$ cat src/rtl/sa_inst_queue_if.sv
// rtl/sa_inst_queue_if.sv - sa_inst_t word format and the instruction queue port bundle
//
// Purpose:
//   sa_inst_pkg  : sa_inst_t, the systolic-array vector instruction word.
//   sa_inst_queue_if : groups the queue's host push side, controller pop side
//                  and status outputs into one bundle.
// Port summary (signals inside the interface):
//   flush   host -> queue  synchronous clear of all contents
//   wr_en   host -> queue  push strobe
//   wr_inst host -> queue  instruction to push
//   full / afull / count   queue -> host back-pressure status
//   ovf / udf              queue -> host sticky error flags
//   issued                 queue -> host popped-instruction counter
//   inst / iavail          queue -> vinst_ctl head entry and non-empty flag
//   ird                    vinst_ctl -> queue pop strobe
// Modports:
//   master : the side driving pushes, flush and pops (host + vinst_ctl)
//   slave  : the queue itself

package sa_inst_pkg;

  typedef struct packed {
    logic [7:0] opcode;
    logic [7:0] dst;
    logic [7:0] src;
    logic [7:0] imm;
  } sa_inst_t;

endpackage

interface sa_inst_queue_if #(
  parameter int DEPTH = 8
);
  import sa_inst_pkg::*;

  localparam int CW = $clog2(DEPTH + 1);

  logic          flush;
  logic          wr_en;
  sa_inst_t      wr_inst;
  logic          full;
  logic          afull;
  logic [CW-1:0] count;
  sa_inst_t      inst;
  logic          iavail;
  logic          ird;
  logic          ovf;
  logic          udf;
  logic [31:0]   issued;

  modport master (
    output flush, wr_en, wr_inst, ird,
    input  full, afull, count, inst, iavail, ovf, udf, issued
  );

  modport slave (
    input  flush, wr_en, wr_inst, ird,
    output full, afull, count, inst, iavail, ovf, udf, issued
  );

endinterface

$ cat src/rtl/sa_inst_queue.sv
// rtl/sa_inst_queue.sv - buffered instruction queue feeding vinst_ctl
//
// Purpose:
//   DEPTH-entry in-order FIFO of sa_inst_t words. The host pushes with wr_en,
//   vinst_ctl pops with ird while iavail is high. No bypass: a pushed word is
//   visible on inst one cycle after the push edge. Status outputs are decoded
//   from registered state only.
// Ports:
//   clk    : single clock
//   reset  : asynchronous, active-low reset
//   q      : sa_inst_queue_if.slave bundle (flush, wr_en, wr_inst, ird in;
//            full, afull, count, inst, iavail, ovf, udf, issued out)
// Parameters:
//   DEPTH        : number of entries, power of two, >= 2
//   AFULL_THRESH : afull asserts when count >= this value
// Optional feature macro:
//   LAP_IQ_STATS_EN : when defined, issued is a wrapping 32-bit pop counter
//                     cleared only by reset; otherwise issued is tied to 0.

module sa_inst_queue
  import sa_inst_pkg::*;
#(
  parameter int DEPTH        = 8,
  parameter int AFULL_THRESH = DEPTH - 2
) (
  input  logic               clk,
  input  logic               reset,
  sa_inst_queue_if.slave     q
);

  localparam int PW = $clog2(DEPTH);
  localparam int CW = $clog2(DEPTH + 1);

  sa_inst_t      mem_q [DEPTH];

  logic [PW-1:0] rd_ptr_q, rd_ptr_d;
  logic [PW-1:0] wr_ptr_q, wr_ptr_d;
  logic [CW-1:0] count_q,  count_d;
  logic          ovf_q,    ovf_d;
  logic          udf_q,    udf_d;

  logic          full_w;
  logic          avail_w;
  logic          push;
  logic          pop;

  // Status decoded from the count register only.
  assign full_w  = (count_q == CW'(DEPTH));
  assign avail_w = (count_q != '0);

  // A pop frees a slot in the same edge, so a full queue still accepts a push.
  assign pop  = q.ird & avail_w;
  assign push = q.wr_en & (~full_w | pop);

  always_comb begin
    rd_ptr_d = rd_ptr_q;
    wr_ptr_d = wr_ptr_q;
    count_d  = count_q;
    ovf_d    = ovf_q;
    udf_d    = udf_q;

    if (q.flush) begin
      rd_ptr_d = '0;
      wr_ptr_d = '0;
      count_d  = '0;
      ovf_d    = 1'b0;
      udf_d    = 1'b0;
    end else begin
      if (push) begin
        wr_ptr_d = wr_ptr_q + PW'(1);
      end
      if (pop) begin
        rd_ptr_d = rd_ptr_q + PW'(1);
      end
      // Simultaneous push and pop leaves the occupancy unchanged.
      if (push && !pop) begin
        count_d = count_q + CW'(1);
      end else if (pop && !push) begin
        count_d = count_q - CW'(1);
      end
      if (q.wr_en && full_w && !pop) begin
        ovf_d = 1'b1;
      end
      if (q.ird && !avail_w) begin
        udf_d = 1'b1;
      end
    end
  end

  always_ff @(posedge clk or negedge reset) begin
    if (!reset) begin
      rd_ptr_q <= '0;
      wr_ptr_q <= '0;
      count_q  <= '0;
      ovf_q    <= 1'b0;
      udf_q    <= 1'b0;
    end else begin
      rd_ptr_q <= rd_ptr_d;
      wr_ptr_q <= wr_ptr_d;
      count_q  <= count_d;
      ovf_q    <= ovf_d;
      udf_q    <= udf_d;
    end
  end

  // Storage is not reset; the pointers and count alone define validity.
  always_ff @(posedge clk) begin
    if (push && !q.flush) begin
      mem_q[wr_ptr_q] <= q.wr_inst;
    end
  end

`ifdef LAP_IQ_STATS_EN
  logic [31:0] issued_q, issued_d;

  // flush suppresses the pop, so it does not count; the counter itself
  // survives flush and clears only on reset.
  always_comb begin
    issued_d = issued_q;
    if (pop && !q.flush) begin
      issued_d = issued_q + 32'd1;
    end
  end

  always_ff @(posedge clk or negedge reset) begin
    if (!reset) begin
      issued_q <= '0;
    end else begin
      issued_q <= issued_d;
    end
  end

  assign q.issued = issued_q;
`else
  assign q.issued = 32'h0;
`endif

  assign q.full   = full_w;
  assign q.afull  = (count_q >= CW'(AFULL_THRESH));
  assign q.count  = count_q;
  assign q.iavail = avail_w;
  assign q.inst   = mem_q[rd_ptr_q];
  assign q.ovf    = ovf_q;
  assign q.udf    = udf_q;

endmodule

$ cat src/flat_wrapper.sv
// flat-port wrapper written by rule: the top's interface ports become plain ports
module sa_inst_queue_flat import sa_inst_pkg::*;
#(
  parameter int DEPTH        = 8,
  parameter int AFULL_THRESH = DEPTH - 2
)
  (clk, reset, q_flush, q_wr_en, q_wr_inst, q_ird, q_full, q_afull, q_count, q_inst, q_iavail, q_ovf, q_udf, q_issued);
  sa_inst_queue_if #(.DEPTH(DEPTH)) q_i ();
  input  logic clk;
  input  logic reset;
  input wire logic [$bits(q_i.flush)-1:0] q_flush;
  input wire logic [$bits(q_i.wr_en)-1:0] q_wr_en;
  input wire logic [$bits(q_i.wr_inst)-1:0] q_wr_inst;
  input wire logic [$bits(q_i.ird)-1:0] q_ird;
  output wire logic [$bits(q_i.full)-1:0] q_full;
  output wire logic [$bits(q_i.afull)-1:0] q_afull;
  output wire logic [$bits(q_i.count)-1:0] q_count;
  output wire logic [$bits(q_i.inst)-1:0] q_inst;
  output wire logic [$bits(q_i.iavail)-1:0] q_iavail;
  output wire logic [$bits(q_i.ovf)-1:0] q_ovf;
  output wire logic [$bits(q_i.udf)-1:0] q_udf;
  output wire logic [$bits(q_i.issued)-1:0] q_issued;
  assign q_i.flush = q_flush;
  assign q_i.wr_en = q_wr_en;
  assign q_i.wr_inst = q_wr_inst;
  assign q_i.ird = q_ird;
  assign q_full = q_i.full;
  assign q_afull = q_i.afull;
  assign q_count = q_i.count;
  assign q_inst = q_i.inst;
  assign q_iavail = q_i.iavail;
  assign q_ovf = q_i.ovf;
  assign q_udf = q_i.udf;
  assign q_issued = q_i.issued;
  sa_inst_queue #(.DEPTH(DEPTH), .AFULL_THRESH(AFULL_THRESH)) u_core (.clk(clk), .reset(reset), .q(q_i));
endmodule
$ cat config.mk
export PLATFORM = asap7
export DESIGN_NAME = sa_inst_queue_flat
export DESIGN_NICKNAME = d
export VERILOG_FILES = /design/src/rtl/sa_inst_queue_if.sv /design/src/rtl/sa_inst_queue.sv /design/src/flat_wrapper.sv
export SDC_FILE = /design/constraint.sdc
export NUM_CORES = 1
export LEC_CHECK = 0
export BUFFER_PORTS_ARGS = -buffer_cell BUFx2_ASAP7_75t_R
export CAP_MARGIN = 40
export CORE_MARGIN = 2
export CORE_UTILIZATION = 40
export CORNER = TC
export CTS_CLUSTER_DIAMETER = 25
export DETAILED_ROUTE_END_ITERATION = 6
export SETUP_SLACK_MARGIN = 5.0
export SYNTH_ARGS = -nofsm -noshare
export SYNTH_HDL_FRONTEND = slang
export SYNTH_SLANG_ARGS = --single-unit
$ cat constraint.sdc
# times in ps, capacitances in fF
create_clock -name clk -period 280 [get_ports clk]
set_input_delay 14 -clock clk [delete_from_list [all_inputs] [get_ports clk]]
set_output_delay 14 -clock clk [all_outputs]
set_load 0.5 [all_outputs]
After elaboration in Yosys (flattened, before gate mapping)
Memories as Yosys holds them, arrays and structs flattened.
Index checks and enable logic that the tools add are counted.
- word-level logic and storage cells: 45
- memory bits (writable): 256
- input bits: 37
- register bits after elaboration: 12
- memories kept: 1
- memory list (name ; words ; bits a word ; rd ports ; clocked after memory_dff ; write ports ; RTL line ; text):
    u_core.mem_q ; 8 ; 32 ; 1 ; 0 ; 1 ; sa_inst_queue.sv:34 ; sa_inst_t mem_q [DEPTH];
- bitwise operators: 4
- $add $sub $neg: 4
- reductions and logical operators: 16
- equal/unequal tests: 1
- order comparisons: 1
- mux-type cells: 13
- operators with widths (operator ; number):
    2-to-1 mux 3 bit ; 4
    2-to-1 mux 4 bit ; 3
    nonzero test 2 bit ; 4
    adder 3 x 1 -> 3 bit, second input constant ; 2
    logical AND 1 bit ; 6
    2-to-1 mux 1 bit ; 6
    adder 4 x 1 -> 4 bit, second input constant ; 1
    equality test 4 bit, second input constant ; 1
    greater-or-equal comparator 4 x 3 -> 1 bit, second input constant ; 1
    zero test 1 bit ; 4
    nonzero test 4 bit ; 1
    subtractor 4 x 1 -> 4 bit, second input constant ; 1
    nonzero test 3 bit ; 1
    AND 1 bit ; 2
    inverter 1 bit ; 1
    OR 1 bit ; 1

Logic depth before layout (Yosys ltp)
Gate-level depths: netlist of run 1.
- depth in word-level cells: 9
- depth in mapped cells: 8

Least setup slack after synthesis of run 1
OpenSTA, ideal clock, no wires.
- path kind: flip-flop to flip-flop
- from: register u_core.count_q[1] (netlist: u_core.q.count[1])
- to: memory u_core.mem_q[1][2] (netlist bit)
- slack: 15.0 ps
- clock period less this slack: 265.0 ps
- cell stages (with the launch flop): 7
- data required time: 260.1 ps
- path buffers: 2
- library setup time: 19.9 ps
- arrival: 245.2 ps
- cell sequence: DFFASRHQNx1 > NAND3x2 > OA21x2 > BUFx3 > BUFx4f > AND3x1 > AO21x1
- longest elaborated chain between the ends: 7
- elaborated cells on any way between the ends: 9
- those cells by class: eq/ne (1); mux (2); bitwise (4); reduce/logical (2)
- ends and longest elaborated chain (element ; RTL line ; text):
    start: declaration ; sa_inst_queue.sv:38 ; logic [CW-1:0] count_q, count_d;
    start signal: assignment ; sa_inst_queue.sv:100 ; count_q <= count_d;
    nonzero test 4 bit or equality test 4 bit (tied branches) ; sa_inst_queue.sv:49, sa_inst_queue.sv:48 ;
    AND 1 bit or inverter 1 bit (tied branches) ; sa_inst_queue.sv:52, sa_inst_queue.sv:53 ;
    OR 1 bit * ; sa_inst_queue.sv:53 ; assign push = q.wr_en & (~full_w | pop);
    AND 1 bit * ; sa_inst_queue.sv:53 ;
    logical AND 1 bit * ; sa_inst_queue.sv:108 ; if (push && !q.flush) begin
    2-to-1 mux 1 bit * ; sa_inst_queue.sv:108 ;
    2-to-1 mux 1 bit (implied by the code) * ; sa_inst_queue.sv:109 ; mem_q[wr_ptr_q] <= q.wr_inst;
    end: declaration ; sa_inst_queue.sv:34 ;
Mark *: on every way between the ends. The rest lies on a longest branch, timed or not.

Final worst setup path of run 1
- from: register u_core.rd_ptr_q[1]
- to: output q_inst[28]
- longest elaborated chain between the ends: 1
- ends and longest elaborated chain (element ; RTL line ; text):
    start: declaration ; sa_inst_queue.sv:36 ; logic [PW-1:0] rd_ptr_q, rd_ptr_d;
    start signal: assignment ; sa_inst_queue.sv:98 ; rd_ptr_q <= rd_ptr_d;
    memory read (8 x 32 bit) ; n/a ;
    end: declaration ; flat_wrapper.sv:18 ; output wire logic [$bits(q_i.inst)-1:0] q_inst;
Every way passes these cells.

==> results by group, run 1 <==
Status
  • Outcome: finished with violations
  • Failing checks: setup timing

Logic synthesis
  • Register area share after synthesis: 40.9%
  • Synth top area cells: DFFHQNx1 39%, AO21x1 15%, AOI21x1 12%
  • Average cell area after synthesis: 0.126 sq um
  • Synth unique cells: 31
  • Post-Syn Instances: 1540
  • Synth top area share: 38.6%
  • Cell accounting for the most synthesized area: DFFHQNx1
  • Synthesized area: 193 sq um
  • Yosys warning total: 1
  • Yosys reg bits: 268

STA
  • # setup viols final: 51
  • Least-Margin Pin Slew: 113 ps
  • Tmin final: 360 ps
  • Worst Skew: 7.73 ps
  • Final Max Tran Viols: 0
  • Fin. Hold Viols: 0
  • Fin crit share: 129%
  • Setup ws final: -80.2 ps
  • Headroom to the max-slew limit: 64.6%
  • Setup_tns: -2441 ps
  • RSZ-0062 raised after global routing: true
  • Max Clock Freq: 2780 MHz

Placed design
  • HPWL Detailed: 2930 um
  • Dpl cells: 1744
  • PortBufs: 77
  • GPL Wtd Cong: 0.550

Detailed routing
  • DR WL M4: 529 um
  • M2 wire length: 2010 um
  • Final WL: 5190 um
  • Via count: 15000
  • Via-to-Cell Ratio: 7.60
  • Initial DRC count: 337
  • M3 WL: 2550 um
  • Antenna viol nets, final: 0
  • DRT Pass-1 Iters: 4
  • Wire length per cell: 2.63 um
  • Drc violations: 0

GRT
  • Pin count of the biggest net entering global routing: 41
  • Vias in the first global route: 13000
  • First-pass GRT wire length: 7300 um
  • Gr usage total: 8.36%
  • Global route overflow: 0

Clocking
  • CTS tree: done
  • CTS H-Tree Depth: 1
  • Max Buffers Root-to-Sink: 3
  • Root Buffer: BUFx8
  • Clk slew on worst S/H paths: 16 ps
  • Clk sink count: 268
  • CTS buffer count: 17
  • Clk Latency, worst-skew pair: 87 ps

Pwr
  • Leak pwr: 239 nW
  • Pwr Density: 15900 mW/mm^2
  • Overall Power: 3.74 mW
  • Max VDD drop: 8710 uV

Setup path
  • Worst path slowest cell: DFFASRHQNx1
  • Setup CP Type: reg -> out
  • Most used cell along the critical path: BUFx12f
  • Critical path's top delay family: buffers and inverters
  • CP peak stage delay: 59 ps
  • CP Max Fanout: 8
  • CP required: 266 ps
  • Setup crit start kind: flop
  • Flop-to-flop setup slack: -5 ps
  • Worst EP arrival: 346 ps
  • Worst Setup End Kind: output pin
  • Worst Reg-to-Reg Cells: 9
  • Critical-path cell list: BUFx6f > BUFx12f > BUFx12f > NAND2x2 > OA211x2 > OR3x1 > OA21x2 > BUFx3
  • RR Startpoint: u_core.q.count[1]$_DFFE_PN0P_
  • Buf/Inv on CP: 4
  • Reg-to-reg endpoint: u_core.mem_q[7][16]$_DFFE_PP_

Final layout
  • Share of layout cells above drive strength 1: 31.3%
  • Post-layout nets: 1838
  • Layout Area Growth over Synthesis: 21.2%
  • Final Non-Filler Cells: 1972
  • Fillers: 2415
  • Final Util: 49.5%
  • Diode count: 0

Hold path
  • WHS Path Cells: 5
  • Worst Hold Class: in -> reg
  • Hold Path Origin: q_ird
  • Hold-critical path endpoint: u_core.q.count[2]$_DFFE_PN0P_

Floorplanning
  • Cell Rows: 80
  • Total core area: 474 sq um
  • Initial Util: 40.8%
  • Die height: 26.0 um
  • Die W: 26.0 um
  • Die Area: 676 sq um
  • Ports: 110

Flow run
  • Max cap viols: 0
## cell usage in the layout, fill, tap and decap left out, types with 32 or more instances in the layout
cell type / instances
OA211x2: 99
NOR2x1: 35
INVx1: 171
AND3x1: 72
BUFx6f: 47
BUFx2: 172
OR3x1: 36
DFFHQNx1: 256
OA21x2: 36
AOI21x1: 197
AO21x1: 324
TIELOx1: 32
BUFx3: 88
NAND2x1: 87
BUFx12f: 41
## per-stage QoR
| stage | hold slack (ps) | setup slack, ps | instance area, sq um |
|---|---|---|---|
| 2_1_floorplan | -7.16 | 15.0 | 195 |
| 3_3_place_gp | 21.0 | 4.57 | 202 |
| 3_5_place_dp | 21.4 | 2.67 | 202 |
| 4_1_cts | 0.651 | -78.4 | 223 |
| 5_1_grt | 1.76 | -90.0 | 234 |
| 6_report | 3.10 | -80.2 | 234 |
## worst min-delay path: cells and delay by family
| kind | cells | cell delay, ps |
|---|---|---|
| buffers and inverters | 2 | 35 |
| AND/OR/NAND/NOR | 1 | 22 |
| AO/OA/AOI/OAI | 2 | 33 |
## final cells by class
type / count / area, sq um / share of cell area, %
Tap cell: 160 / 4.67 / 1.99
Multi-Input combinational cell: 930 / 92.6 / 39.5
Sequential cell: 268 / 79.2 / 33.8
Clock buffer: 27 / 6.58 / 2.80
Tie cell: 44 / 1.92 / 0.821
Timing Repair Buffer: 366 / 41.5 / 17.7
Inverter: 174 / 7.65 / 3.27
Clock inverter: 3 / 0.335 / 0.143
## power by group
group	internal [mW]	switching (mW)	total (mW)
Combinational	0.701	0.486	1.19
Sequential	1.48	0.161	1.64
Clock	0.491	0.417	0.908
Total	2.67	1.06	3.74
## flip-flops by register name, summed over array words and instances (netlist names)
signal / cells
u_core.mem_q: 256
u_core.q.count: 4
u_core.rd_ptr_q: 3
u_core.wr_ptr_q: 3
u_core.q.ovf: 1
u_core.q.udf: 1
## metal layers
metal	vias up	track usage [%]	share of wire, %
M7	-	0	0
M6	0	0	0
M5	0	1.23	1.9
M4	104	1.87	10
M3	918	17.2	49
M2	8303	20.1	39
M1	5656	-	-
## how the worst max path moves through the flow
stage	from	to	slack (ps)	cells after the start
2_1_floorplan	u_core.q.count[1]$_DFFE_PN0P_	u_core.mem_q[1][2]$_DFFE_PP_	15	6
3_3_place_gp	u_core.q.count[1]$_DFFE_PN0P_	u_core.wr_ptr_q[2]$_DFFE_PN0P_	5	6
3_5_place_dp	u_core.q.count[1]$_DFFE_PN0P_	u_core.wr_ptr_q[2]$_DFFE_PN0P_	3	6
4_1_cts	u_core.rd_ptr_q[1]$_DFFE_PN0P_	q_inst[3]	-78	8
5_1_grt	u_core.rd_ptr_q[1]$_DFFE_PN0P_	q_inst[28]	-90	8
6_report	u_core.rd_ptr_q[1]$_DFFE_PN0P_	q_inst[28]	-80	8
## cells by family (layout without fill, tap and decap cells)
logic type	Yosys count	count (layout)	synth area share, %
compound gates	658	658	34.6
xor+xnor	2	2	0.166
buf+inv	342	570	11.8
flops	268	268	40.9
other cells	2	44	0.0452
simple gates	268	270	12.4
## synthesized netlist by cell type
cell and number:
AND2x2 7, AND2x4 3, AND3x1 72, AND4x1 3, AND4x2 1, AND5x1 2, AO21x1 324, AO31x2 1
AOI21x1 197, BUFx12f 10, BUFx2 103, BUFx3 48, BUFx4f 1, BUFx5 1, BUFx6f 5, DFFASRHQNx1 12
DFFHQNx1 256, INVx1 174, NAND2x1 100, NAND3x2 1, NOR2x1 35, OA211x2 99, OA21x2 36, OAI21x1 1
OR2x2 3, OR3x1 36, OR4x1 4, OR5x1 1, TIEHIx1 1, TIELOx1 1, XNOR2x2 2
## timing repair
item                                    CTS  global route
hold buffers                            117             0
resized for setup                        85            95
setup buffers                             7            35
endpoints found under the setup margin   62           137
pin swaps                                15            24
gates cloned                             18            22
hold endpoints to repair                279             0
Note: power is estimated with default switching activity, not from simulation.
==> run 2: changes to the inputs <==
--- a/config.mk
+++ b/config.mk
@@ -12,6 +12,7 @@
 export CORNER = TC
 export CTS_CLUSTER_DIAMETER = 25
 export DETAILED_ROUTE_END_ITERATION = 6
+export RECOVER_POWER = 50
 export SETUP_SLACK_MARGIN = 5.0
 export SYNTH_ARGS = -nofsm -noshare
 export SYNTH_HDL_FRONTEND = slang
==> run 2 against run 1 <==
  * The run still ends with setup timing unresolved
  * Global-route usage is the same
  * Register-to-register slack got worse by 5 ps
  * Clock skew grew 0.61 ps
  * Critical endpoint is now q_inst[9]
==> results by group, run 2 (synthesis results as in run 1) <==
Detailed routing
  • Wire length per cell: 2.63 um
  • M2 wire length: 2010 um
  • Initial DRC count: 318
  • M3 WL: 2540 um
  • Drc violations: 0
  • DR WL M4: 527 um
  • Via count: 14900
  • DRT Pass-1 Iters: 4
  • Final WL: 5180 um
  • Antenna viol nets, final: 0
  • Via-to-Cell Ratio: 7.58

Final layout
  • Layout Area Growth over Synthesis: 20.8%
  • Most flops, register: u_core.mem_q
  • Final instance area: 234 sq um
  • Post-layout nets: 1838
  • Share of layout cells above drive strength 1: 31.3%
  • Commonest non-fill, non-tap cells in the layout: 324 x AO21x1, 256 x DFFHQNx1, 197 x AOI21x1
  • Fillers: 2434
  • Commonest non-fill, non-tap cell in the layout: AO21x1
  • Number of flip-flops in the largest register: 256
  • Diode count: 0
  • Final Util: 49.3%

Pwr
  • Pwr Density: 16000 mW/mm^2
  • Max VDD drop: 8710 uV
  • Leak pwr: 237 nW
  • Overall Power: 3.73 mW

Clocking
  • Clk sink count: 268
  • CTS tree: done
  • CTS buffer count: 17
  • Root Buffer: BUFx8
  • Clk slew on worst S/H paths: 16 ps
  • CTS H-Tree Depth: 1
  • Max Buffers Root-to-Sink: 3
  • Clk Latency, worst-skew pair: 88 ps

STA
  • Worst Skew: 8.35 ps
  • # setup viols final: 82
  • RSZ-0062 raised after global routing: true
  • Final Max Tran Viols: 0
  • Headroom to the max-slew limit: 64.7%
  • Fin crit share: 128%
  • Setup ws final: -78.2 ps
  • Least-Margin Pin Slew: 113 ps
  • Min Hold Slack: 2.98 ps
  • Tmin final: 358 ps
  • Fin. Hold Viols: 0
  • Max Clock Freq: 2790 MHz
  • Setup_tns: -2595 ps

GRT
  • Pin count of the biggest net entering global routing: 41
  • Gr usage total: 8.36%
  • Vias in the first global route: 13000
  • Global route overflow: 0
  • First-pass GRT wire length: 7300 um

Placed design
  • GPL Wtd Cong: 0.550
  • PortBufs: 77
  • Cell Area, Placed: 202 sq um
  • HPWL Detailed: 2930 um

Floorplanning
  • Die W: 26.0 um
  • Total core area: 474 sq um
  • Die Area: 676 sq um
  • Initial Util: 40.8%
  • Die height: 26.0 um
  • Ports: 110
  • Cell Rows: 80

Setup path
  • Worst EP arrival: 344 ps
  • CP Max Fanout: 8
  • Worst Reg-to-Reg Cells: 8
  • CP required: 266 ps
  • Setup crit start kind: flop
  • Worst Setup End Kind: output pin
  • Setup CP Type: reg -> out
  • Reg-to-reg endpoint: u_core.mem_q[1][29]$_DFFE_PP_
  • Flop-to-flop setup slack: -10 ps
  • RR Startpoint: u_core.q.count[1]$_DFFE_PN0P_

Status
  • Failing checks: setup timing
  • Outcome: finished with violations

Hold path
  • Hold-critical path endpoint: u_core.q.count[2]$_DFFE_PN0P_
  • WHS Path Cells: 5
  • Hold Path Origin: q_ird
  • Worst Hold Class: in -> reg

Flow run
  • Max cap viols: 0
run 2: cell types whose count changed in the layout (fill, tap and decap cells not counted), moves of 3 or more:
| cell | previous run | this run |
|---|---|---|
| AND2x2 | 4 | 7 |
| BUFx6f | 47 | 43 |
| BUFx2 | 172 | 185 |
| BUFx3 | 88 | 79 |
| AND2x4 | 5 | 2 |
run 2: how the worst max path moves through the flow:
stage / depth (start not counted) / end / from
global placement: 6 / u_core.wr_ptr_q[2]$_DFFE_PN0P_ / u_core.q.count[1]$_DFFE_PN0P_
CTS: 8 / q_inst[3] / u_core.rd_ptr_q[1]$_DFFE_PN0P_
global route: 8 / q_inst[28] / u_core.rd_ptr_q[1]$_DFFE_PN0P_
floorplan: 6 / u_core.mem_q[1][2]$_DFFE_PP_ / u_core.q.count[1]$_DFFE_PN0P_
detailed placement: 6 / u_core.wr_ptr_q[2]$_DFFE_PN0P_ / u_core.q.count[1]$_DFFE_PN0P_
finish: 8 / q_inst[9] / u_core.rd_ptr_q[1]$_DFFE_PN0P_
run 2: stage by stage:
stage,instances,setup slack [ps]
2_1_floorplan,1582,15.0
3_3_place_gp,1744,4.57
3_5_place_dp,1744,2.67
4_1_cts,1916,-78.4
5_1_grt,1972,-90.0
6_report,1972,-78.2
run 2: timing repair:
action,4_1_cts,5_1_grt
setup buffers,7,35
gates cloned,18,22
endpoints found under the hold margin,279,0
hold buffers,117,0
pin swaps,15,24
gates resized for setup,85,95
endpoints found under the setup margin,62,137
run 2: report_power, final:
group	switching (mW)	internal (mW)	total [mW]
registers	0.161	1.48	1.64
clock network	0.417	0.491	0.908
logic	0.484	0.695	1.18
run 2: metal layers:
metal  GRT usage (%)  part of all wire [%]  up-vias
M7                 0                     0        -
M6                 0                     0        0
M5              1.23                   2.0        0
M4              1.87                    10      105
M3              17.2                    49      916
M2              20.1                    39     8271
M1                 -                     -     5656
run 2: critical path, stage by stage, from the launching register on:
cell and delay (ps):
DFFASRHQNx1 59, BUFx6f 27, BUFx12f 25, BUFx12f 22, NAND2x2 8, OA211x2 35, OR3x1 33, OA21x2 20
BUFx3 18
run 2: layout make-up:
class | instances | area, sq um | share of cell area (%)
tap | 160 | 4.67 | 2.00
multi-input combinational | 930 | 92.4 | 39.5
inverter | 174 | 7.64 | 3.27
sequential | 268 | 79.2 | 33.9
timing repair buffer | 366 | 40.9 | 17.5
tie | 44 | 1.92 | 0.824
clock inverter | 3 | 0.335 | 0.144
clock buffer | 27 | 6.58 | 2.81
==> run 3: changes to the inputs <==
--- a/config.mk
+++ b/config.mk
@@ -5,6 +5,7 @@
 export SDC_FILE = /design/constraint.sdc
 export NUM_CORES = 1
 export LEC_CHECK = 0
+export ABC_AREA = 1
 export BUFFER_PORTS_ARGS = -buffer_cell BUFx2_ASAP7_75t_R
 export CAP_MARGIN = 40
 export CORE_MARGIN = 2
==> run 3 against run 2 <==
  * The run still ends with setup timing unresolved
  * Final area rose by 4.7%
  * Clock power rose by 6.8%
  * Sequential share of layout area fell by 1.5 points
  * Sequential power rose by 18%
  * Global-route usage rose by 0.89 points
  * Maximum frequency fell by 1.6%
  * Core utilization rose by 5.4 points
  * Wire length fell by 1.0%
==> results by group, run 3 <==
Floorplanning
  • Die Area: 639 sq um
  • Ports: 110
  • Cell Rows: 78
  • Die height: 25.3 um
  • Total core area: 447 sq um
  • Initial Util: 40.5%
  • Die W: 25.3 um

Final layout
  • Commonest non-fill, non-tap cell in the layout: DFFHQNx1
  • Layout Area Growth over Synthesis: 35.1%
  • Final instance area: 245 sq um
  • Most flops, register: u_core.mem_q
  • Share of layout cells above drive strength 1: 57.0%
  • Post-layout nets: 1710
  • Diode count: 0
  • Final Util: 54.7%
  • Commonest non-fill, non-tap cells in the layout: 256 x DFFHQNx1, 213 x NOR2x2, 206 x BUFx2
  • Number of flip-flops in the largest register: 256

Clocking
  • Clk slew on worst S/H paths: 15 ps
  • CTS buffer count: 35
  • Root Buffer: BUFx4
  • Clk Latency, worst-skew pair: 97 ps
  • Max Buffers Root-to-Sink: 3
  • CTS H-Tree Depth: 2
  • Clk sink count: 268
  • CTS tree: done

STA
  • Tmin final: 364 ps
  • Max Clock Freq: 2750 MHz
  • Worst Skew: 5.73 ps
  • Min Hold Slack: 7.41 ps
  • Least-Margin Pin Slew: 105 ps
  • Headroom to the max-slew limit: 67.2%
  • RSZ-0062 raised after global routing: true
  • Setup ws final: -84.0 ps
  • Fin. Hold Viols: 0
  • Setup_tns: -8924 ps
  • # setup viols final: 291
  • Fin crit share: 130%
  • Final Max Tran Viols: 0

Setup path
  • Critical-path cell list: BUFx6f > INVx6 > BUFx12f > AO21x1 > AO21x1 > OA211x2 > NOR2x1 > AO21x1 > BUFx3
  • Flop-to-flop setup slack: -42 ps
  • Setup crit start kind: flop
  • Worst EP arrival: 350 ps
  • Reg-to-reg endpoint: u_core.mem_q[2][19]$_DFFE_PP_
  • Worst Setup End Kind: output pin
  • Worst path slowest cell: DFFASRHQNx1
  • CP Max Fanout: 6
  • Setup CP Type: reg -> out
  • RR Startpoint: u_core.q.count[2]$_DFFE_PN0P_
  • CP peak stage delay: 58 ps
  • Worst Reg-to-Reg Cells: 10
  • Most used cell along the critical path: AO21x1
  • CP required: 266 ps

Hold path
  • Worst Hold Class: in -> reg
  • WHS Path Cells: 5
  • Hold-critical path endpoint: u_core.mem_q[2][18]$_DFFE_PP_
  • Hold Path Origin: q_wr_inst[18]

Detailed routing
  • DRT Pass-1 Iters: 4
  • Initial DRC count: 288
  • Via count: 13700
  • Antenna viol nets, final: 0
  • Drc violations: 0
  • Wire length per cell: 2.77 um
  • Via-to-Cell Ratio: 7.37
  • Final WL: 5130 um

Pwr
  • Clock power share: 21.0%
  • Pwr Density: 18900 mW/mm^2
  • Switching power total: 1.34 mW
  • Overall Power: 4.61 mW
  • Leak pwr: 267 nW
  • Switching Fraction: 29.1%
  • Max VDD drop: 7120 uV
  • Part of the power in registers: 42.0%
  • Int Power: 3.27 mW
  • Combinational share of power: 37.0%

Logic synthesis
  • Cell accounting for the most synthesized area: DFFHQNx1
  • Yosys reg bits: 268
  • Average cell area after synthesis: 0.137 sq um
  • Register area share after synthesis: 43.7%
  • Synth unique cells: 33
  • Synth top area cells: DFFHQNx1 41%, NOR2x1 13%, AO21x2 11%
  • Yosys warning total: 1
  • Post-Syn Instances: 1321
  • Synthesized area: 181 sq um
  • Commonest cells post-synth: 270 x NOR2x1, 256 x DFFHQNx1, 196 x AO21x2, 193 x AO21x1, 83 x INVx1
  • Post-synth ARST share: 4.48%
  • Synth top area share: 41.2%
  • Synth Flop Type: DFFHQNx1
  • Most common cell in the synthesized netlist: NOR2x1

GRT
  • GR peak layer: M2
  • Global route overflow: 0
  • Gr usage total: 9.25%
  • Vias in the first global route: 12200
  • GR Util M2: 21.8%
  • M3 GRT Util: 18.9%
  • Pin count of the biggest net entering global routing: 33
  • M4 Usage GRT: 2.44%
  • First-pass GRT wire length: 7390 um

Status
  • Outcome: finished with violations
  • Failing checks: setup timing

Placed design
  • Cell Area, Placed: 188 sq um
  • GPL Wtd Cong: 0.547
  • PortBufs: 77
  • HPWL Detailed: 2440 um

Flow run
  • Max cap viols: 0
-- run 3: cell count changes after synthesis, moves of 91 or more --
| cell | change |
|---|---|
| AO21x2 | +196 |
| INVx1 | -91 |
| NAND2x1 | -92 |
| OA211x2 | -94 |
| AO21x1 | -131 |
| NOR2x1 | +235 |
| AOI21x1 | -189 |
-- run 3: worst max-delay path: cells and delay by family, from the launching register on --
kind / cells / cell delay (ps)
AOI/OAI and AO/OA: 4 / 104
buffers and inverters: 4 / 75
DFF: 1 / 58
and+or+nand+nor: 1 / 12
-- run 3: area by class of cell --
| type | instances | area [sq um] |
|---|---|---|
| Sequential cell | 268 | 79.2 |
| Multi-Input combinational cell | 842 | 97.7 |
| Tie cell | 44 | 1.92 |
| Clock buffer | 60 | 8.49 |
| Inverter | 85 | 4.11 |
| Fill cell | 2152 | 202 |
| Tap cell | 156 | 4.55 |
| Clock inverter | 1 | 0.0729 |
| Timing Repair Buffer | 397 | 48.6 |
-- run 3: power groups by stage --
stage                     sequential, mW  clock, mW  combinational, mW
after CTS                           1.90      0.976               1.62
after detailed placement            1.89          0               1.37
after global placement              1.89          0               1.37
final                               1.94      0.970               1.71
after floorplan                     1.87          0               1.11
after global routing                1.95       1.02               1.78
-- run 3: cell families after synthesis --
family,share of synthesized area [%]
AND/OR/NAND/NOR,15.2
XOR/XNOR,0.266
adder cells (fa/ha/maj),0.0725
AO/OA/AOI/OAI,30.6
other,0.0483
buffers and inverters,10.1
flip-flops,43.7
-- run 3: worst max-delay path by stage --
stage / start / to / slack, ps / cells past startpoint
6_report: u_core.rd_ptr_q[0]$_DFFE_PN0P_ / q_inst[5] / -84 / 9
5_1_grt: u_core.rd_ptr_q[0]$_DFFE_PN0P_ / q_inst[5] / -97 / 9
4_1_cts: u_core.rd_ptr_q[0]$_DFFE_PN0P_ / q_inst[5] / -84 / 9
3_5_place_dp: u_core.q.count[2]$_DFFE_PN0P_ / u_core.mem_q[7][8]$_DFFE_PP_ / -23 / 9
3_3_place_gp: u_core.q.count[2]$_DFFE_PN0P_ / u_core.mem_q[7][7]$_DFFE_PP_ / -21 / 9
2_1_floorplan: u_core.q.count[1]$_DFFE_PN0P_ / u_core.mem_q[0][2]$_DFFE_PP_ / -21 / 8
-- run 3: timing repair --
item | CTS | global route
setup endpoints to repair | 295 | 299
hold buffers | 134 | 9
hold endpoints to repair | 280 | 10
gates cloned | 63 | 9
resized for setup | 321 | 188
setup buffers | 42 | 15
pin swaps | 23 | 38
-- run 3: stage by stage --
step / instances / setup slack (ps)
final: 1853 / -84.0
after global routing: 1853 / -97.1
after CTS: 1835 / -83.6
after detailed placement: 1535 / -22.8
after global placement: 1535 / -21.2
after floorplan: 1363 / -21.5
-- run 3: metal layers --
layer  share of wire [%]  vias up  wire length, um
M1                     -     5086                -
M3                    49      820             2510
M6                     0        0                0
M2                    38     7608             1930
M7                     0        -                0
M5                   2.6        0              133
M4                    11      139              557
